Note: the PDK is modified. The flow below ran on IHP SG13G2 with a modified .lib file, in which the cells' delays, pin capacitances and power were randomly rescaled. The results are therefore not those of the original IHP SG13G2. The other PDK files (.lef, .gds, wire RC) are unchanged.

--- src/rtl/keypad_move_ctrl.sv ---
// Keypad move controller: frames the scanner code stream, debounces presses,
// checks occupancy and offers legal moves to game logic with turn alternation.
module keypad_move_ctrl #(
    parameter int unsigned DEB_FRAMES = 3,
    parameter int unsigned REL_FRAMES = 2,
    parameter int unsigned FRAME_LEN  = 4
) (
    input  logic       clk_100Hz,
    input  logic       reset,
    input  logic       enable,
    input  logic [3:0] key_value,
    input  logic [8:0] occupied,
    input  logic       move_ack,
    output logic       scan_start,
    output logic       move_valid,
    output logic [3:0] move_cell,
    output logic       move_player,
    output logic       reject,
    output logic       busy
);

    localparam int unsigned   FW         = (FRAME_LEN > 1) ? $clog2(FRAME_LEN) : 1;
    localparam logic [FW-1:0] FRAME_LAST = FW'(FRAME_LEN - 1);
    localparam logic [3:0]    NO_KEY     = 4'd9;
    localparam logic [2:0]    DEB_MAX    = 3'(DEB_FRAMES);
    localparam logic [2:0]    REL_MAX    = 3'(REL_FRAMES);
    localparam logic [2:0]    CNT_SAT    = 3'd7;

    typedef enum logic [1:0] {StIdle, StScan, StHold, StWaitRel} state_t;

    state_t        state;
    logic [FW-1:0] frame_cnt;
    logic [3:0]    lat_val;
    logic          lat_multi;
    logic [3:0]    frame_res;
    logic          frame_done;
    logic [3:0]    prev_res;
    logic [2:0]    deb_cnt;
    logic [2:0]    rel_cnt;
    logic          player;

    logic [3:0] code;
    logic [3:0] mrg_val;
    logic       mrg_multi;
    logic [3:0] frame_code;
    logic [2:0] deb_next;
    logic [2:0] rel_next;
    logic       accept;

    // Merge this cycle's code into the frame latch; frame_code is the frame
    // result if this cycle closes the frame.
    always_comb begin
        code      = (key_value <= 4'd8) ? key_value : NO_KEY;
        mrg_val   = lat_val;
        mrg_multi = lat_multi;
        if (code != NO_KEY) begin
            if ((lat_val != NO_KEY) && (lat_val != code)) begin
                mrg_multi = 1'b1;
            end
            mrg_val = code;
        end
        frame_code = mrg_multi ? NO_KEY : mrg_val;

        if (frame_res == NO_KEY) begin
            deb_next = 3'd0;
        end else if (frame_res == prev_res) begin
            deb_next = (deb_cnt == CNT_SAT) ? deb_cnt : deb_cnt + 3'd1;
        end else begin
            deb_next = 3'd1;
        end

        if (frame_res != NO_KEY) begin
            rel_next = 3'd0;
        end else begin
            rel_next = (rel_cnt == CNT_SAT) ? rel_cnt : rel_cnt + 3'd1;
        end

        accept = (state == StScan) && frame_done && (deb_next == DEB_MAX);
    end

    always_ff @(posedge clk_100Hz or negedge reset) begin
        if (!reset) begin
            state       <= StIdle;
            frame_cnt   <= '0;
            lat_val     <= NO_KEY;
            lat_multi   <= 1'b0;
            frame_res   <= NO_KEY;
            frame_done  <= 1'b0;
            prev_res    <= NO_KEY;
            deb_cnt     <= 3'd0;
            rel_cnt     <= 3'd0;
            player      <= 1'b0;
            scan_start  <= 1'b0;
            move_valid  <= 1'b0;
            move_cell   <= 4'd0;
            move_player <= 1'b0;
            reject      <= 1'b0;
            busy        <= 1'b0;
        end else if (!enable) begin
            // Pause: drop everything except the turn and the last move fields.
            state      <= StIdle;
            frame_cnt  <= '0;
            lat_val    <= NO_KEY;
            lat_multi  <= 1'b0;
            frame_res  <= NO_KEY;
            frame_done <= 1'b0;
            prev_res   <= NO_KEY;
            deb_cnt    <= 3'd0;
            rel_cnt    <= 3'd0;
            scan_start <= 1'b0;
            move_valid <= 1'b0;
            reject     <= 1'b0;
            busy       <= 1'b0;
        end else begin
            reject     <= 1'b0;
            frame_done <= 1'b0;

            if (scan_start) begin
                if (frame_cnt == FRAME_LAST) begin
                    frame_cnt  <= '0;
                    lat_val    <= NO_KEY;
                    lat_multi  <= 1'b0;
                    frame_res  <= frame_code;
                    frame_done <= 1'b1;
                end else begin
                    frame_cnt <= frame_cnt + 1'b1;
                    lat_val   <= mrg_val;
                    lat_multi <= mrg_multi;
                end
            end

            unique case (state)
                StIdle: begin
                    state      <= StScan;
                    scan_start <= 1'b1;
                end
                StScan: begin
                    if (frame_done) begin
                        prev_res <= frame_res;
                        deb_cnt  <= deb_next;
                        if (accept) begin
                            rel_cnt <= 3'd0;
                            busy    <= 1'b1;
                            if (occupied[frame_res]) begin
                                reject <= 1'b1;
                                state  <= StWaitRel;
                            end else begin
                                move_valid  <= 1'b1;
                                move_cell   <= frame_res;
                                move_player <= player;
                                state       <= StHold;
                            end
                        end
                    end
                end
                StHold: begin
                    if (move_ack) begin
                        move_valid <= 1'b0;
                        player     <= ~player;
                        state      <= StWaitRel;
                    end
                end
                StWaitRel: begin
                    if (frame_done) begin
                        rel_cnt <= rel_next;
                        if (rel_next == REL_MAX) begin
                            state    <= StScan;
                            busy     <= 1'b0;
                            deb_cnt  <= 3'd0;
                            prev_res <= NO_KEY;
                        end
                    end
                end
                default: state <= StIdle;
            endcase
        end
    end

endmodule

--- config.mk ---
export PLATFORM = ihp-sg13g2
export DESIGN_NAME = keypad_move_ctrl
export DESIGN_NICKNAME = d
export VERILOG_FILES = /design/src/rtl/keypad_move_ctrl.sv
export SDC_FILE = /design/constraint.sdc
export NUM_CORES = 1
export LEC_CHECK = 0
export ABC_AREA = 0
export BUFFER_PORTS_ARGS = -buffer_cell sg13g2_buf_2
export CORE_MARGIN = 24
export CORE_UTILIZATION = 50
export CTS_CLUSTER_DIAMETER = 200
export DETAILED_ROUTE_END_ITERATION = 12
export LIB_FILES = /design/modified/sg13g2_stdcell_typ_1p20V_25C.lib
export PLACE_DENSITY = 0.8
export SETUP_SLACK_MARGIN = 0.2
export SYNTH_ARGS = -nofsm -noshare
export SYNTH_HDL_FRONTEND = slang
export SYNTH_SLANG_ARGS = --single-unit
--- constraint.sdc ---
create_clock -name clk_100Hz -period 1.73 [get_ports clk_100Hz]
set_input_delay 0.173 -clock clk_100Hz [delete_from_list [all_inputs] [get_ports clk_100Hz]]
set_output_delay 0.173 -clock clk_100Hz [all_outputs]
set_load 0.005 [all_outputs]
--- ihp-sg13g2_excerpts/config.mk ---
# Excerpt of ihp-sg13g2/config.mk
# The design's config.mk overrides what is set with ?=.
export DONT_USE_CELLS += \
sg13g2_lgcp_1 \
sg13g2_sighold \
sg13g2_slgcp_1 \
sg13g2_dfrbp_2
export IO_PLACER_V ?= Metal2
export IO_PLACER_H ?= Metal3
export CORE_MARGIN ?= 17.5
export PLACE_DENSITY ?= 0.65
export MIN_ROUTING_LAYER    ?= Metal2
export MAX_ROUTING_LAYER    ?= Metal5
--- ihp-sg13g2_excerpts/tech.lef ---
# Excerpt of ihp-sg13g2/lef/sg13g2_tech.lef
LAYER Metal2
  TYPE ROUTING ;
  DIRECTION VERTICAL ;
  PITCH 0.48 ;
  WIDTH 0.20 ;
END Metal2
LAYER Metal3
  TYPE ROUTING ;
  DIRECTION HORIZONTAL ;
  PITCH 0.42 ;
  WIDTH 0.20 ;
END Metal3
LAYER Metal4
  TYPE ROUTING ;
  DIRECTION VERTICAL ;
  PITCH 0.48 ;
  WIDTH 0.20 ;
END Metal4
LAYER Metal5
  TYPE ROUTING ;
  DIRECTION HORIZONTAL ;
  PITCH 0.42 ;
  WIDTH 0.20 ;
END Metal5
# Excerpt of ihp-sg13g2/lef/sg13g2_stdcell.lef
SITE CoreSite
  CLASS CORE ;
  SIZE 0.48 BY 3.78 ;
END CoreSite
--- ihp-sg13g2_excerpts/setRC.tcl ---
# Excerpt of ihp-sg13g2/setRC.tcl
# kohm/um and pF/um, for estimates until the routed wires are extracted.
set_layer_rc -layer Metal2 -resistance 2.53519E-03 -capacitance 1.69121E-04
set_layer_rc -layer Metal3 -resistance 1.54329E-03 -capacitance 1.82832E-04
set_layer_rc -layer Metal4 -resistance 6.31424E-04 -capacitance 1.66454E-04
set_layer_rc -layer Metal5 -resistance 6.84051E-04 -capacitance 8.57431E-05
set_wire_rc -signal -resistance 2.07259E-03 -capacitance 1.73072E-04
set_wire_rc -clock -resistance 2.48603E-03 -capacitance 1.44812E-04
--- ihp-sg13g2_excerpts/modified/cells.lib ---
/* Modified .lib (not the original IHP SG13G2 values) */
/* Excerpt of the modified library that the flow read. It holds, for a selection of cell families,
   the type with the most instances after synthesis of run 1. Some cells of the worst setup path
   after synthesis of run 1 are included. Some of that path's arcs have their delay table, with only
   the index points near the path's slews and loads. Where several tables fit an arc's edges, the
   slowest sets its delay; tables that set no delay on this path are left out. Further tables are
   examples, with their first few index points only. Everything else is left out. */
/* /design/modified/sg13g2_stdcell_typ_1p20V_25C.lib (modified) */
library (sg13g2_stdcell_typ_1p20V_25C) {
  delay_model : table_lookup;
  capacitive_load_unit (1,pf);
  leakage_power_unit : "1pW";
  time_unit : "1ns";
  voltage_unit : "1V";
  nom_voltage : 1.2;
  power_lut_template (POWER_7x7ds1) {
    variable_1 : input_transition_time;
    variable_2 : total_output_net_capacitance;
  }
  lu_table_template (TIMING_DELAY_7x7ds1) {
    variable_1 : input_net_transition;
    variable_2 : total_output_net_capacitance;
  }
  power_lut_template (passive_POWER_7x1ds1) {
    variable_1 : input_transition_time;
  }
  cell (sg13g2_a21oi_1) {
    area : 9.072;
    cell_leakage_power : 163.702;
    pin (Y) {
      direction : "output";
      function : "!((A1*A2)+B1)";
      timing () {
        related_pin : "A1";
        timing_sense : negative_unate;
        timing_type : combinational;
        cell_rise (TIMING_DELAY_7x7ds1) {
          index_1 ("0.0186, 0.0966, 0.174");
          index_2 ("0.001, 0.0234, 0.039");
          values ( \
            "0.0558231, 0.212657, 0.319796", \
            "0.0864509, 0.251283, 0.358927", \
            "0.103217, 0.283758, 0.392771" \
          );
        }
      }
    }
    pin (A1) {
      direction : "input";
      capacitance : 0.00286322;
    }
    pin (A2) {
      direction : "input";
      capacitance : 0.00289702;
    }
    pin (B1) {
      direction : "input";
      capacitance : 0.00273438;
    }
  }
  cell (sg13g2_and2_1) {
    area : 9.072;
    cell_leakage_power : 122.473;
    pin (X) {
      direction : "output";
      function : "(A*B)";
      timing () {
        related_pin : "A";
        timing_sense : positive_unate;
        timing_type : combinational;
        cell_rise (TIMING_DELAY_7x7ds1) {
          index_1 ("0.0186, 0.0966, 0.174");
          index_2 ("0.001, 0.0234, 0.039");
          values ( \
            "0.0643086, 0.13103, 0.173421", \
            "0.0955326, 0.163198, 0.205516", \
            "0.116023, 0.184489, 0.227027" \
          );
        }
      }
    }
    pin (A) {
      direction : "input";
      capacitance : 0.0021866;
    }
    pin (B) {
      direction : "input";
      capacitance : 0.00218106;
    }
  }
  cell (sg13g2_buf_1) {
    area : 7.2576;
    cell_leakage_power : 75.0156;
    pin (X) {
      direction : "output";
      function : "A";
    }
    pin (A) {
      direction : "input";
      capacitance : 0.00201442;
    }
  }
  cell (sg13g2_buf_16) {
    area : 45.36;
    pin (X) {
      direction : "output";
      function : "A";
      timing () {
        related_pin : "A";
        timing_sense : positive_unate;
        timing_type : combinational;
        cell_rise (TIMING_DELAY_7x7ds1) {
          index_1 ("0.0966, 0.174");
          index_2 ("0.001, 0.3744, 0.624");
          values ( \
            "0.0720797, 0.129958, 0.163813", \
            "0.09088, 0.15031, 0.184015" \
          );
        }
      }
    }
    pin (A) {
      direction : "input";
      capacitance : 0.0151744;
    }
  }
  cell (sg13g2_dfrbpq_1) {
    area : 48.9888;
    cell_leakage_power : 418.623;
    pin (Q) {
      direction : "output";
      function : "IQ";
      timing () {
        related_pin : "CLK";
        timing_sense : non_unate;
        timing_type : rising_edge;
        cell_rise (TIMING_DELAY_7x7ds1) {
          index_1 ("0.0186, 0.0966, 0.174");
          index_2 ("0.001, 0.0234");
          values ( \
            "0.189138, 0.268083", \
            "0.234598, 0.314239", \
            "0.265658, 0.345152" \
          );
        }
      }
    }
    pin (CLK) {
      direction : "input";
      capacitance : 0.00329592;
      internal_power () {
        rise_power (passive_POWER_7x1ds1) {
          index_1 ("0.0186, 0.0966");
          values ( \
            "0.0193319, 0.0186559" \
          );
        }
      }
    }
    pin (D) {
      direction : "input";
      capacitance : 0.00168935;
    }
    pin (RESET_B) {
      direction : "input";
      capacitance : 0.00605313;
    }
    ff (IQ,IQN) {
      clear : "RESET_B'";
      clocked_on : "CLK";
      next_state : "D";
    }
  }
  cell (sg13g2_inv_1) {
    area : 5.4432;
    cell_leakage_power : 86.3144;
    pin (Y) {
      direction : "output";
      function : "!(A)";
      timing () {
        related_pin : "A";
        timing_sense : negative_unate;
        timing_type : combinational;
        cell_rise (TIMING_DELAY_7x7ds1) {
          index_1 ("0.0186, 0.0966");
          index_2 ("0.001, 0.0234, 0.039");
          values ( \
            "0.0160405, 0.0662196, 0.0999469", \
            "0.0310701, 0.0993556, 0.134427" \
          );
        }
      }
    }
    pin (A) {
      direction : "input";
      capacitance : 0.0029248;
    }
  }
  cell (sg13g2_mux2_1) {
    area : 18.144;
    cell_leakage_power : 357.192;
    pin (X) {
      direction : "output";
      function : "(!S*A0)+(S*A1)";
      timing () {
        related_pin : "S";
        timing_sense : negative_unate;
        timing_type : combinational;
        when : "(A0 * !A1)";
        cell_fall (TIMING_DELAY_7x7ds1) {
          index_1 ("0.0186, 0.0966, 0.174, 0.3294, 0.6408");
          index_2 ("0.001, 0.0234, 0.039");
          values ( \
            "0.11643, 0.171935, 0.202281", \
            "0.144473, 0.199917, 0.230367", \
            "0.162343, 0.217689, 0.248263", \
            "0.187977, 0.243401, 0.273891", \
            "0.22547, 0.280914, 0.311485" \
          );
        }
      }
    }
    pin (A0) {
      direction : "input";
      capacitance : 0.00291958;
    }
    pin (A1) {
      direction : "input";
      capacitance : 0.00302884;
    }
    pin (S) {
      direction : "input";
      capacitance : 0.00530283;
    }
  }
  cell (sg13g2_nand2_1) {
    area : 7.2576;
    cell_leakage_power : 110.494;
    pin (Y) {
      direction : "output";
      function : "!(A*B)";
      timing () {
        related_pin : "A";
        timing_sense : negative_unate;
        timing_type : combinational;
        cell_rise (TIMING_DELAY_7x7ds1) {
          index_1 ("0.0186, 0.0966");
          index_2 ("0.001, 0.0234, 0.039");
          values ( \
            "0.0256713, 0.0981521, 0.147008", \
            "0.0493873, 0.14635, 0.196949" \
          );
        }
      }
      internal_power () {
        related_pin : "B";
        rise_power (POWER_7x7ds1) {
          index_1 ("0.0186, 0.0966");
          index_2 ("0.001, 0.0234");
          values ( \
            "0.00241687, 0.00259967", \
            "0.00222786, 0.00243101" \
          );
        }
      }
    }
    pin (A) {
      direction : "input";
      capacitance : 0.00236646;
    }
    pin (B) {
      direction : "input";
      capacitance : 0.00244206;
    }
  }
  cell (sg13g2_nor2_1) {
    area : 7.2576;
    cell_leakage_power : 103.654;
    pin (Y) {
      direction : "output";
      function : "!(A+B)";
    }
    pin (A) {
      direction : "input";
      capacitance : 0.00304068;
    }
    pin (B) {
      direction : "input";
      capacitance : 0.00291906;
    }
  }
  cell (sg13g2_nor4_1) {
    area : 10.8864;
    pin (Y) {
      direction : "output";
      function : "!(A+B+C+D)";
      timing () {
        related_pin : "D";
        timing_sense : negative_unate;
        timing_type : combinational;
        cell_fall (TIMING_DELAY_7x7ds1) {
          index_1 ("0.0186, 0.0966");
          index_2 ("0.001, 0.0234, 0.039");
          values ( \
            "0.0211262, 0.0636892, 0.0924454", \
            "0.0424485, 0.102532, 0.133554" \
          );
        }
      }
    }
    pin (A) {
      direction : "input";
      capacitance : 0.00298675;
    }
    pin (B) {
      direction : "input";
      capacitance : 0.003003;
    }
    pin (C) {
      direction : "input";
      capacitance : 0.00297233;
    }
    pin (D) {
      direction : "input";
      capacitance : 0.00283259;
    }
  }
  cell (sg13g2_o21ai_1) {
    area : 9.072;
    cell_leakage_power : 177.296;
    pin (Y) {
      direction : "output";
      function : "!((A1+A2)*B1)";
      timing () {
        related_pin : "A2";
        timing_sense : negative_unate;
        timing_type : combinational;
        cell_rise (TIMING_DELAY_7x7ds1) {
          index_1 ("0.0186, 0.0966");
          index_2 ("0.001, 0.0234");
          values ( \
            "0.0625777, 0.231509", \
            "0.0940502, 0.269631" \
          );
        }
      }
      internal_power () {
        related_pin : "B1";
        rise_power (POWER_7x7ds1) {
          index_1 ("0.0186, 0.0966, 0.174");
          index_2 ("0.001, 0.0234, 0.039");
          values ( \
            "0.0027273, 0.00355435, 0.00354208", \
            "0.00248032, 0.00317425, 0.00323701", \
            "0.0027191, 0.0029413, 0.00316088" \
          );
        }
      }
    }
    pin (A1) {
      direction : "input";
      capacitance : 0.00279839;
    }
    pin (A2) {
      direction : "input";
      capacitance : 0.0027727;
    }
    pin (B1) {
      direction : "input";
      capacitance : 0.00266399;
    }
  }
  cell (sg13g2_or2_1) {
    area : 9.072;
    cell_leakage_power : 132.129;
    pin (X) {
      direction : "output";
      function : "(A+B)";
      timing () {
        related_pin : "B";
        timing_sense : positive_unate;
        timing_type : combinational;
        cell_fall (TIMING_DELAY_7x7ds1) {
          index_1 ("0.0186, 0.0966, 0.174");
          index_2 ("0.001, 0.0234");
          values ( \
            "0.0911773, 0.159843", \
            "0.125056, 0.194638", \
            "0.149084, 0.220272" \
          );
        }
      }
    }
    pin (A) {
      direction : "input";
      capacitance : 0.00195031;
    }
    pin (B) {
      direction : "input";
      capacitance : 0.00181472;
    }
  }
  cell (sg13g2_xor2_1) {
    area : 14.5152;
    cell_leakage_power : 164.487;
    pin (X) {
      direction : "output";
      function : "(A^B)";
      timing () {
        related_pin : "A";
        timing_sense : non_unate;
        timing_type : combinational;
        cell_rise (TIMING_DELAY_7x7ds1) {
          index_1 ("0.0186, 0.0966");
          index_2 ("0.001, 0.0234, 0.039");
          values ( \
            "0.0563772, 0.18304, 0.269792", \
            "0.083846, 0.214816, 0.30185" \
          );
        }
      }
    }
    pin (A) {
      direction : "input";
      capacitance : 0.00666451;
    }
    pin (B) {
      direction : "input";
      capacitance : 0.00595731;
    }
  }
}
# results with the modified .lib
### Word-level counts from Yosys, hierarchy flattened

Cells that the tools add are included.

| word-level totals | value |
|---|---|
| register bits after elaboration | 34 |
| bits in latches | 0 |
| bits in writable memories | 0 |
| bits in read-only memories | 0 |
| output and inout port bits | 9 |
| memories | 0 |

| cells by class | value |
|---|---|
| $add $sub $neg | 3 |
| multipliers | 0 |
| divide/modulo/power cells | 0 |
| order comparisons | 2 |
| eq/ne operators | 25 |
| shift-type cells | 0 |
| mux-type cells | 69 |
| bitwise logic cells | 2 |
| reduce and logical (&&, ||, !) cells | 12 |

Operators with widths:

| operator | number |
|---|---|
| two-way mux 4 bit | 13 |
| two-way mux 3 bit | 13 |
| two-way mux 1 bit | 27 |
| AND reduction 5 bit | 4 |
| two-way mux 2 bit | 9 |
| != test 3 bit, second input constant | 6 |
| != test 4 bit, second input constant | 3 |
| case mux 3 bit (2 select lines) | 2 |
| case mux 2 bit (4 select lines) | 1 |
| case mux 4 bit (2 select lines) | 1 |
| AND reduction 4 bit | 2 |
| adder 3 x 1 -> 3 bit, second input constant | 2 |
| equality test 2 bit, second input constant | 3 |
| equality test 3 x 2 -> 1 bit, second input constant | 2 |
| equality test 3 bit, second input constant | 2 |
| != test 2 x 1 -> 1 bit, second input constant | 3 |
| != test 3 x 1 -> 1 bit, second input constant | 2 |
| < comparator 4 x 5 -> 1 bit, second input constant | 1 |
| binary-select mux 1 bit (select 4 bit) | 1 |
| equality test 4 bit | 1 |
| equality test 4 bit, second input constant | 1 |
| <= comparator 4 bit, second input constant | 1 |
| != test 4 bit | 1 |
| case mux 1 bit (2 select lines) | 2 |
| other kinds (7) | 10 |

### Longest topological paths before layout

Gate-level depths: netlist of run 1.

| logic depth | value |
|---|---|
| word-level depth | 10 |
| gate-level depth with buffers | 8 |

### Worst setup path after synthesis of run 1

OpenSTA, ideal clock, no wires.

| path | value |
|---|---|
| path type | flip-flop to flip-flop |
| start | register frame_res[0] |
| end | register move_player |
| setup time | 146 ps |
| data arrival time | 1080 ps |
| required time | 1584 ps |
| slack | 504 ps |
| stages on the path, launching flop included | 8 |
| buffers on the path | 1 |
| period minus slack after synthesis | 1226 ps |
| cells stage by stage | dfrbpq_1 > buf_16 > mux2_1 > o21ai_1 > nor4_1 > or2_1 > nor4_2 > mux2_1 |

| between the ends | value |
|---|---|
| longest elaborated chain between the ends | 6 |

Ends and longest elaborated chain:

| element | RTL line | source |
|---|---|---|
| start: declaration | 35 | `logic [3:0] frame_res;` |
| start signal: assignment | 123 | `frame_res <= frame_code;` |
| equality test 4 bit | 66 | `end else if (frame_res == prev_res) begin` |
| two-way mux 3 bit | 66 |  |
| two-way mux 3 bit | 64 | `if (frame_res == NO_KEY) begin` |
| equality test 3 x 2 -> 1 bit | 78 | `accept = (state == StScan) && frame_done && (deb_next == DEB_MAX);` |
| logical AND 1 bit | 78 |  |
| AND reduction 5 bit (no line) (*) | - |  |
| end signal: assignment | 150 | `move_player <= player;` |
| end: declaration | 17 | `output logic move_player,` |

Mark *: on every way between the ends. The rest lies on a longest branch, timed or not. The select of a mux whose other input is x is not followed.
A chain may end at the register's enable or synchronous reset.

### Final worst setup path of run 1

| path | value |
|---|---|
| start | register frame_res[0] |
| end | register deb_cnt[2] |

| between the ends | value |
|---|---|
| longest elaborated chain between the ends | 6 |

Ends and longest elaborated chain:

| element | RTL line | source |
|---|---|---|
| equality test 4 bit | 66 |  |
| two-way mux 3 bit | 66 |  |
| two-way mux 3 bit | 64 |  |
| two-way mux 3 bit | 138 | `if (frame_done) begin` |
| case mux 3 bit (2 select lines) | 132 | `unique case (state)` |
| two-way mux 3 bit | 99 | `end else if (!enable) begin` |
| end signal: assignment | 140 | `deb_cnt <= deb_next;` |
| end: declaration | 38 | `logic [2:0] deb_cnt;` |

Several ways; a longest one is shown, not always the timed one. The select of a mux whose other input is x is not followed.

### Cells and area after synthesis of run 1, for the excerpt's cell types

Instances and area:

| cell | number | area (µm²) |
|---|---|---|
| dfrbpq_1 | 34 | 1665.6 |
| inv_1 | 23 | 125.2 |
| o21ai_1 | 21 | 190.5 |
| nand2_1 | 20 | 145.2 |
| nor2_1 | 15 | 108.9 |
| a21oi_1 | 14 | 127.0 |
| mux2_1 | 8 | 145.2 |
| and2_1 | 6 | 54.4 |
| buf_1 | 5 | 36.3 |
| xor2_1 | 4 | 58.1 |
| nor4_1 | 3 | 32.7 |
| or2_1 | 3 | 27.2 |
| buf_16 | 2 | 90.7 |
| types not in the excerpt (19) | 67 | 760.0 |
| all cells | 225 | 3566.8 |

### Slew, load and delay along the worst setup path after synthesis of run 1

OpenSTA, ideal clock, no wires.

| launch | value |
|---|---|
| path type | flip-flop to flip-flop |
| clock arrival at the launching flip-flop | 0.0000 ns |

Arcs:

| cell | arc | edge in and out | slew at the input (ns) | fanout | load capacitance (pF) | arc delay (ns) |
|---|---|---|---|---|---|---|
| dfrbpq_1 | CLK -> Q | rise -> rise | 0.0000 | 3 | 0.0191 | 0.2419 |
| buf_16 | A -> X | rise -> rise | 0.1048 | 10 | 0.0392 | 0.0800 |
| mux2_1 | S -> X | rise -> fall | 0.0213 | 1 | 0.0026 | 0.1214 |
| o21ai_1 | A2 -> Y | fall -> rise | 0.0283 | 1 | 0.0029 | 0.0811 |
| nor4_1 | D -> Y | rise -> fall | 0.0719 | 2 | 0.0045 | 0.0442 |
| or2_1 | B -> X | fall -> fall | 0.0336 | 3 | 0.0098 | 0.1249 |
| nor4_2 | C -> Y | fall -> rise | 0.0507 | 5 | 0.0268 | 0.2129 |
| mux2_1 | S -> X | rise -> fall | 0.2348 | 1 | 0.0017 | 0.1741 |

| at the end point | value |
|---|---|
| data arrival time | 1.0804 ns |
| required time | 1.5845 ns |
| slack | 0.5040 ns |

# results with the modified .lib
==> results of run 1 <==
==> worst register-to-register path, stage by stage, from the launching register on <==
cell	delay, ps
dfrbpq_1	270
buf_1	140
nor4_2	190
nand3_1	130
buf_2	80
nor2b_1	70
a21o_2	190
o21ai_1	140
nand2_1	80
==> stage by stage <==
stage | utilization | hold WS (ps) | power, mW | worst slack [ps]
3_5_place_dp | 0.559 | 336 | 2.48 | 323
5_1_grt | 0.595 | 228 | 3.16 | 149
3_3_place_gp | 0.559 | 323 | 2.47 | 391
6_report | 0.595 | 226 | 3.07 | 306
4_1_cts | 0.592 | 222 | 3.07 | 297
2_1_floorplan | - | 290 | 2.37 | 504
==> worst max path at each step <==
| stage | to | cells past startpoint | slack (ps) | start |
|---|---|---|---|---|
| 3_5_place_dp | rel_cnt[2] | 7 | 320 | frame_res[0] |
| 5_1_grt | rel_cnt[2] | 7 | 150 | frame_res[0] |
| 6_report | deb_cnt[2] | 8 | 310 | frame_res[0] |
| 3_3_place_gp | move_player | 6 | 390 | frame_res[0] |
| 2_1_floorplan | move_player | 7 | 500 | frame_res[0] |
| 4_1_cts | deb_cnt[2] | 7 | 300 | frame_res[0] |
==> layer usage <==
layer | up-vias | share of wire
Metal5 | - | 0
Metal2 | 765 | 0.52
Metal1 | 882 | -
Metal4 | 0 | 0.021
Metal3 | 35 | 0.46
==> final cells by class <==
class                      instances  area, µm²
inverter                          23        125
multi-input combinational        159       1620
fill                             365       2700
sequential                        34       1670
timing repair buffer              40        339
clock buffer                      15        218
==> kinds of logic after synthesis <==
logic type | share of synthesized area
AND/OR/NAND/NOR | 0.253
AO/OA/AOI/OAI | 0.131
flip-flops | 0.467
buffers and inverters | 0.0799
multiplexers | 0.0407
XOR/XNOR | 0.0285
==> state kept, by name (all words and copies together), names as in the netlist, 2 cells and up <==
name       flops
frame_res      4
rel_cnt        3
prev_res       4
deb_cnt        3
move_cell      4
state          2
frame_cnt      2
lat_val        4
==> repair_timing <==
| item | 4_1_cts | 5_1_grt |
|---|---|---|
| endpoints found under the hold margin | 0 | 0 |
| setup buffers | 0 | 2 |
| resized for setup | 0 | 0 |
| setup endpoints to repair | 0 | 3 |
==> power groups by stage <==
stage,combinational [mW],sequential (mW),clock (mW)
global route,0.384,2.13,0.649
detailed placement,0.335,2.14,0
finish,0.344,2.12,0.604
CTS,0.337,2.12,0.611
floorplan,0.251,2.12,0
global placement,0.328,2.14,0
==> layout by cell type, fill, tap and decap left out <==
cell type	n
nor2_1	15
nand2_1	20
nor3_1	6
mux2_1	8
buf_4	15
buf_2	27
and4_1	2
buf_1	13
a22oi_1	7
or2_1	3
xnor2_1	3
or3_1	1
dfrbpq_1	34
and2_1	6
a21o_2	1
nand2b_2	3
nor4_1	3
a21oi_1	14
a21oi_2	1
nand2_2	1
nor4_2	3
nand3b_1	1
a221oi_1	3
nand2b_1	11
o21ai_1	21
inv_1	23
nand4_1	2
nand3_1	14
and3_1	1
xor2_1	4
nor2b_1	5
==> flow_metrics.env, run 1 <==
export IMPL_p_switching_mw=0.436
export IMPL_start_kind="register"
export IMPL_r2r_slack_ps=310
export IMPL_drt_pre_antenna_iters=4
export IMPL_slew_headroom=0.893
export IMPL_path_max_fanout=7
export IMPL_wl_metal2_um=3320
export IMPL_place_inst=254
export IMPL_yosys_top_cells_count="dfrbpq_1, inv_1, o21ai_1, nand2_1, nor2_1"
export IMPL_worstPathArrival_ps=1450
export IMPL_grt_overflow=0
export IMPL_instances_no_fill=271
export IMPL_power_frac_comb=0.112
export IMPL_p_int_mw=2.64
export IMPL_fp_dieW_um=132
export IMPL_diodes=0
export IMPL_drt_initial_drc_count=181
export IMPL_ir_drop_mv=5.51
export IMPL_num_rows=21
export IMPL_clk_latency_ps=170
export IMPL_sw_frac_of_total=0.142
export IMPL_synthCells=225
export IMPL_maxCapViolations=0
export IMPL_rr_endpoint="deb_cnt[2]"
export IMPL_syn_cell_area_um2=3570
export IMPL_finalSetupViolCount=0
export IMPL_yosysUniqueCellTypes=32
export IMPL_coreArea_um2=6670
export IMPL_cp_required_ps=1750
export IMPL_taps=0
export IMPL_grt_use_metal4=0
export IMPL_antenna_found_initial=0
export IMPL_yosys_top_cells_area="dfrbpq_1, o21ai_1, mux2_1"
export IMPL_drc=0
export IMPL_place_area_um2=3730
export IMPL_p_leak_nw=168
export IMPL_cts_root_buf="buf_4"
export IMPL_finalHoldViolCount=0
export IMPL_endpoint_kind="register"
export IMPL_layout_drive_gt1_share=0.188
export IMPL_cts_hold_buffers=0
export IMPL_drtAntennaViolNets=0
export IMPL_fp_dieArea_um2=17500
export IMPL_metal3_usage=0.0812
export IMPL_synth_most_common_cell="dfrbpq_1"
export IMPL_max_stage_delay_ps=270
export IMPL_busiest_layer="Metal2"
export IMPL_worst_setup_path_type="register to register"
export IMPL_tightest_slew_ps=268
export IMPL_synth_seq_cells=34
export IMPL_grt_max_degree=9
export IMPL_cp_slowest_cell="dfrbpq_1"
export IMPL_syn_nets=242
export IMPL_rr_startpoint="frame_res[0]"
export IMPL_synth_top_cell_area_share=0.467
export IMPL_cts_made_buffers=9
export IMPL_yosys_area_top_type="dfrbpq_1"
export IMPL_fmax_ghz=0.702
export IMPL_htreeDepth=3
export IMPL_nNetsFinal=284
export IMPL_drv_fanout=0
export IMPL_gp_congestion=0.508
export IMPL_grt_first_pass_wirelength_um=10400
export IMPL_path_clk_slew_ps=30
export IMPL_syn_area_per_cell_um2=15.9
export IMPL_yosysWarnings=1
export IMPL_clock_sinks=34
export IMPL_period_share=0.823
export IMPL_first_global_vias=1735
export IMPL_rsz0062_at_grt="yes"
export IMPL_power_density_nw_per_um2=775
export IMPL_finalCriticalPeriod_ps=1420
export IMPL_min_path_type="input port to asynchronous set/reset pin"
export IMPL_power_frac_seq=0.691
export IMPL_start_util=0.535
export IMPL_synthFlopType="dfrbpq_1"
export IMPL_path_cells="buf_1 -> nor4_2 -> nand3_1 -> buf_2 -> nor2b_1 -> a21o_2 -> o21ai_1 -> nand2_1"
export IMPL_areaGrowthSynthToFinish_pct=11.1
export IMPL_via_per_inst=6.21
export IMPL_slew_violations=0
export IMPL_metal4_length_um=133
export IMPL_final_area_um2=3960
export IMPL_hpwl_um=4960
export IMPL_io_pins=26
export IMPL_drt_wl_total_um=6360
export IMPL_gr_usage_metal2=0.134
export IMPL_clock_skew_final_ps=3.70
export IMPL_tns_ps=0
export IMPL_cp_buffers_inverters=2
export IMPL_via_count=1682
export IMPL_critical_path_top_delay_family="simple AND/OR/NAND/NOR gates"
export IMPL_wire_per_inst_um=23.5
export IMPL_grtUsageTotal=0.0523
export IMPL_ys_seq_area_frac=0.467
export IMPL_wl_metal3_um=2910
export IMPL_clkPwrFrac=0.197
export IMPL_port_buffers=25
export IMPL_status="complete, no violations"
export IMPL_fp_dieH_um=132
export IMPL_cts_buffer_depth=2
export IMPL_cts_tree="built"
export IMPL_reg2reg_depth=8
Note: power is estimated with default switching activity, not from simulation.
==> run 2, diff against run 1 <==
--- a/config.mk
+++ b/config.mk
@@ -12,7 +12,7 @@
 export CTS_CLUSTER_DIAMETER = 200
 export DETAILED_ROUTE_END_ITERATION = 12
 export LIB_FILES = /design/modified/sg13g2_stdcell_typ_1p20V_25C.lib
-export PLACE_DENSITY = 0.8
+export PLACE_DENSITY = 0.82
 export SETUP_SLACK_MARGIN = 0.2
 export SYNTH_ARGS = -nofsm -noshare
 export SYNTH_HDL_FRONTEND = slang
==> constraint.sdc (replaced) <==
create_clock -name clk_100Hz -period 1.3 [get_ports clk_100Hz]
set_input_delay 0.13 -clock clk_100Hz [delete_from_list [all_inputs] [get_ports clk_100Hz]]
set_output_delay 0.13 -clock clk_100Hz [all_outputs]
set_load 0.005 [all_outputs]
# results with the modified .lib
==> flow_metrics.env, run 2 (synthesis gave the netlist of run 1 again) <==
export IMPL_gp_congestion=0.521
export IMPL_coreArea_um2=6670
export IMPL_cts_hold_buffers=0
export IMPL_fp_dieW_um=132
export IMPL_fmax_ghz=0.757
export IMPL_cts_tree="built"
export IMPL_finalHoldViolCount=0
export IMPL_slew_violations=0
export IMPL_layout_drive_gt1_share=0.274
export IMPL_cp_required_ps=1300
export IMPL_cts_root_buf="buf_4"
export IMPL_max_stage_delay_ps=240
export IMPL_rsz0062_at_grt="yes"
export IMPL_power_density_nw_per_um2=930
export IMPL_clk_latency_ps=170
export IMPL_power_mw=4.18
export IMPL_worst_setup_path_type="register to register"
export IMPL_path_max_fanout=4
export IMPL_final_area_um2=4490
export IMPL_nNetsFinal=330
export IMPL_p_switching_mw=0.620
export IMPL_via_per_inst=6.16
export IMPL_slew_headroom=0.918
export IMPL_min_path_type="input port to register"
export IMPL_path_clk_slew_ps=30
export IMPL_nFillCells=310
export IMPL_num_rows=21
export IMPL_drc=0
export IMPL_setup_slack_ps=-20.8
export IMPL_cts_made_buffers=9
export IMPL_port_buffers=25
export IMPL_status="finished with violations"
export IMPL_worstPathArrival_ps=1320
export IMPL_antenna_found_initial=0
export IMPL_p_leak_nw=151
export IMPL_via_count=1952
export IMPL_final_util=0.673
export IMPL_sw_frac_of_total=0.148
export IMPL_diodes=0
export IMPL_maxCapViolations=0
export IMPL_crit_top_cell="buf_2"
export IMPL_clock_skew_final_ps=3.92
export IMPL_cp_slowest_cell="dfrbpq_2"
export IMPL_grt_max_degree=9
export IMPL_io_pins=26
export IMPL_drt_wl_total_um=7600
export IMPL_finalSetupViolCount=1
export IMPL_period_share=1.02
export IMPL_areaGrowthSynthToFinish_pct=25.8
export IMPL_drtAntennaViolNets=0
export IMPL_tightest_slew_ps=205
export IMPL_grt_first_pass_wirelength_um=11500
export IMPL_wire_per_inst_um=24.0
export IMPL_start_util=0.535
export IMPL_violations="setup timing"
export IMPL_p_int_mw=3.56
export IMPL_drt_initial_drc_count=193
export IMPL_power_frac_seq=0.678
export IMPL_fp_dieH_um=132
export IMPL_final_cell_mix="buf_1, buf_2, dfrbpq_1"
export IMPL_grtUsageTotal=0.0594
export IMPL_final_common_cell="buf_1"
export IMPL_first_global_vias=1852
export IMPL_htreeDepth=3
export IMPL_cts_buffer_depth=2
export IMPL_grt_overflow=0
export IMPL_clkPwrFrac=0.195
export IMPL_ir_drop_mv=16.3
export IMPL_path_cells="buf_2 -> nor4_2 -> buf_1 -> buf_2 -> nor4_2 -> nand3_1 -> nand3_1 -> buf_2 -> buf_1 -> a22oi_1"
export IMPL_place_area_um2=3820
export IMPL_power_frac_comb=0.127
export IMPL_drt_pre_antenna_iters=4
export IMPL_pre_cts_ws_ps=28.2
export IMPL_finalCriticalPeriod_ps=1320
export IMPL_fp_dieArea_um2=17500
export IMPL_hpwl_um=5070
export IMPL_start_kind="register"
export IMPL_endpoint_kind="register"
export IMPL_drv_fanout=0
export IMPL_clock_sinks=34
export IMPL_taps=0
==> run 2: cell count changes in the layout (fill, tap and decap cells not counted), sizes merged <==
cell | previous run | this run
buf | 55 | 101
==> run 2: power by group through the flow <==
| stage | registers, mW | logic [mW] | clock network, mW |
|---|---|---|---|
| global route | 2.84 | 0.585 | 0.874 |
| floorplan | 2.82 | 0.337 | 0 |
| CTS | 2.83 | 0.501 | 0.819 |
| detailed placement | 2.85 | 0.462 | 0 |
| global placement | 2.85 | 0.448 | 0 |
| finish | 2.83 | 0.531 | 0.812 |
==> run 2: layout make-up <==
class	count	area, µm²	share of cell area
multi-input cells	159	1690	0.377
flip-flops and latches	34	1680	0.374
repair buffers	86	773	0.172
clock buffers	15	218	0.0485
inverters	23	127	0.0283
==> run 2: per-stage QoR <==
step	hold WS, ps	TNS, ps	cells
after CTS	162	0	305
after floorplan	247	0	225
after global placement	320	0	264
final	165	-20.8	317
after global routing	170	-793	317
after detailed placement	325	0	264
==> run 2: timing repair <==
action	4_1_cts	5_1_grt
endpoints found under the setup margin	23	24
pin swaps	18	12
setup buffers	26	12
gates resized for setup	20	11
==> run 2: critical path, delay by kind of cell, from the launching register on <==
family          cells  cell delay [ps]
compound gates      1               90
buf+inv             5              380
flops               1              240
simple gates        4              440
==> run 2: path summary, 6_finish.rpt <==
path | start | to | slack, ps | depth (start not counted)
setup / recovery | frame_res[0] | rel_cnt[2] | -20 | 10
hold / removal | move_ack | player | 170 | 3
setup reg to reg | frame_res[0] | rel_cnt[2] | -20 | 10
hold reg to reg | player | player | 340 | 1
max in group asynchronous | reset | frame_cnt[1] | 780 | 3
min in group asynchronous | reset | rel_cnt[2] | 190 | 1
==> run 2: layer usage <==
layer / wire length, µm / GRT usage / up-vias
Metal4: 450 / 0.00262 / 0
Metal3: 3040 / 0.0844 / 76
Metal2: 4100 / 0.160 / 904
Metal5: 0 / 0 / -
Metal1: - / - / 972
==> run 3, diff against run 2 <==
--- a/config.mk
+++ b/config.mk
@@ -7,12 +7,15 @@
 export LEC_CHECK = 0
 export ABC_AREA = 0
 export BUFFER_PORTS_ARGS = -buffer_cell sg13g2_buf_2
+export CELL_PAD_IN_SITES_DETAIL_PLACEMENT = 2
+export CELL_PAD_IN_SITES_GLOBAL_PLACEMENT = 2
 export CORE_MARGIN = 24
-export CORE_UTILIZATION = 50
+export CORE_UTILIZATION = 35
 export CTS_CLUSTER_DIAMETER = 200
 export DETAILED_ROUTE_END_ITERATION = 12
 export LIB_FILES = /design/modified/sg13g2_stdcell_typ_1p20V_25C.lib
-export PLACE_DENSITY = 0.82
+export MAX_ROUTING_LAYER = Metal4
+export PLACE_DENSITY = 0.86
 export SETUP_SLACK_MARGIN = 0.2
 export SYNTH_ARGS = -nofsm -noshare
 export SYNTH_HDL_FRONTEND = slang
# results with the modified .lib
==> flow_metrics.env, run 3 (synthesis gave the netlist of run 1 again) <==
export IMPL_via_count=2111
export IMPL_cts_hold_buffers=0
export IMPL_areaGrowthSynthToFinish_pct=28.5
export IMPL_grt_max_degree=9
export IMPL_power_density_nw_per_um2=950
export IMPL_final_util=0.463
export IMPL_port_buffers=25
export IMPL_final_common_cell="buf_2"
export IMPL_fp_dieArea_um2=22200
export IMPL_layout_area_seq_um2=1680
export IMPL_start_util=0.360
export IMPL_gp_congestion=0.623
export IMPL_clock_sinks=34
export IMPL_drv_fanout=0
export IMPL_first_global_vias=2121
export IMPL_min_path_cells=2
export IMPL_rsz0062_at_grt="yes"
export IMPL_reg2reg_depth=9
export IMPL_finalHoldViolCount=0
export IMPL_htreeDepth=3
export IMPL_period_share=1.02
export IMPL_pre_cts_ws_ps=-17.1
export IMPL_start_kind="register"
export IMPL_tightest_slew_ps=280
export IMPL_fp_dieW_um=149
export IMPL_wl_metal3_um=4490
export IMPL_drtAntennaViolNets=0
export IMPL_path_clk_slew_ps=40
export IMPL_status="finished with violations"
export IMPL_antenna_found_initial=0
export IMPL_slew_violations=0
export IMPL_hpwl_um=6280
export IMPL_nFillCells=649
export IMPL_cts_root_buf="buf_4"
export IMPL_p_leak_nw=312
export IMPL_taps=0
export IMPL_cts_buffer_depth=2
export IMPL_path_max_fanout=6
export IMPL_finalSetupViolCount=7
export IMPL_clock_skew_final_ps=11.0
export IMPL_wl_metal2_um=6500
export IMPL_io_pins=26
export IMPL_via_per_inst=6.54
export IMPL_multi_input_area_um2=1710
export IMPL_clk_latency_ps=180
export IMPL_worst_setup_path_type="register to register"
export IMPL_place_inst=267
export IMPL_diodes=0
export IMPL_num_rows=26
export IMPL_layout_drive_gt1_share=0.313
export IMPL_finalCriticalPeriod_ps=1320
export IMPL_coreArea_um2=9910
export IMPL_cp_required_ps=1330
export IMPL_instances_no_fill=323
export IMPL_drt_wl_total_um=11500
export IMPL_worstPathArrival_ps=1350
export IMPL_endpoint_kind="register"
export IMPL_grt_first_pass_wirelength_um=14900
export IMPL_fp_dieH_um=149
export IMPL_grtUsageTotal=0.0863
export IMPL_min_path_type="input port to register"
export IMPL_fmax_ghz=0.755
export IMPL_setup_slack_ps=-24.1
export IMPL_place_area_um2=3860
export IMPL_maxCapViolations=0
export IMPL_ir_drop_mv=7.43
export IMPL_violations="setup timing"
export IMPL_cts_tree="built"
export IMPL_drc=0
export IMPL_drt_initial_drc_count=116
export IMPL_drt_pre_antenna_iters=4
export IMPL_metal4_length_um=503
export IMPL_grt_overflow=0
export IMPL_final_cell_mix="buf_2, buf_1, dfrbpq_1"
export IMPL_slew_headroom=0.888
export IMPL_wire_per_inst_um=35.6
export IMPL_cts_made_buffers=9
export IMPL_final_area_um2=4580
export IMPL_nNetsFinal=336
[run 3: stage by stage]
step | TNS [ps] | power (mW) | hold WS [ps]
after global placement | 0 | 3.32 | 326
after CTS | 0 | 4.21 | 144
after global routing | -1350 | 4.48 | 136
final | -87.8 | 4.35 | 150
after detailed placement | -17.4 | 3.34 | 330
after floorplan | 0 | 3.15 | 247
[run 3: routing by layer]
metal | part of all wire | track usage | vias up
Metal1 | - | - | 987
Metal2 | 0.57 | 0.169 | 1066
Metal3 | 0.39 | 0.0863 | 58
Metal4 | 0.044 | 0.00398 | 0
Metal5 | 0 | - | -
[run 3: layout make-up]
cell class                 count  share of cell area
clock buffer                  15              0.0475
sequential                    34               0.366
inverter                      23              0.0285
timing repair buffer          92               0.185
multi-input combinational    159               0.373
[run 3: path summary, 6_finish.rpt]
kind                         startpoint            to  slack (ps)
min reg2reg                      player        player         340
max reg2reg                frame_res[1]   move_player         -20
max in group asynchronous         reset  move_cell[3]         720
min                              enable    lat_val[2]         150
min in group asynchronous         reset      state[1]         180
max                        frame_res[1]   move_player         -20
[run 3: power by group]
group	internal, mW	switching [mW]
combinational	0.314	0.341
clock	0.531	0.335
sequential	2.76	0.0743
total	3.60	0.750
[run 3: worst max-delay path, cell delays in order (launching register included)]
cell,delay (ps)
dfrbpq_2,230
buf_8,70
buf_1,60
or2_1,130
o21ai_1,140
nor4_2,60
or2_1,150
nor4_2,110
buf_8,90
mux2_1,130
[run 3: timing repair]
| item | in CTS | in global routing |
|---|---|---|
| pin swaps | 12 | 16 |
| setup endpoints to repair | 23 | 25 |
| setup buffers | 24 | 17 |
| gates resized for setup | 15 | 28 |
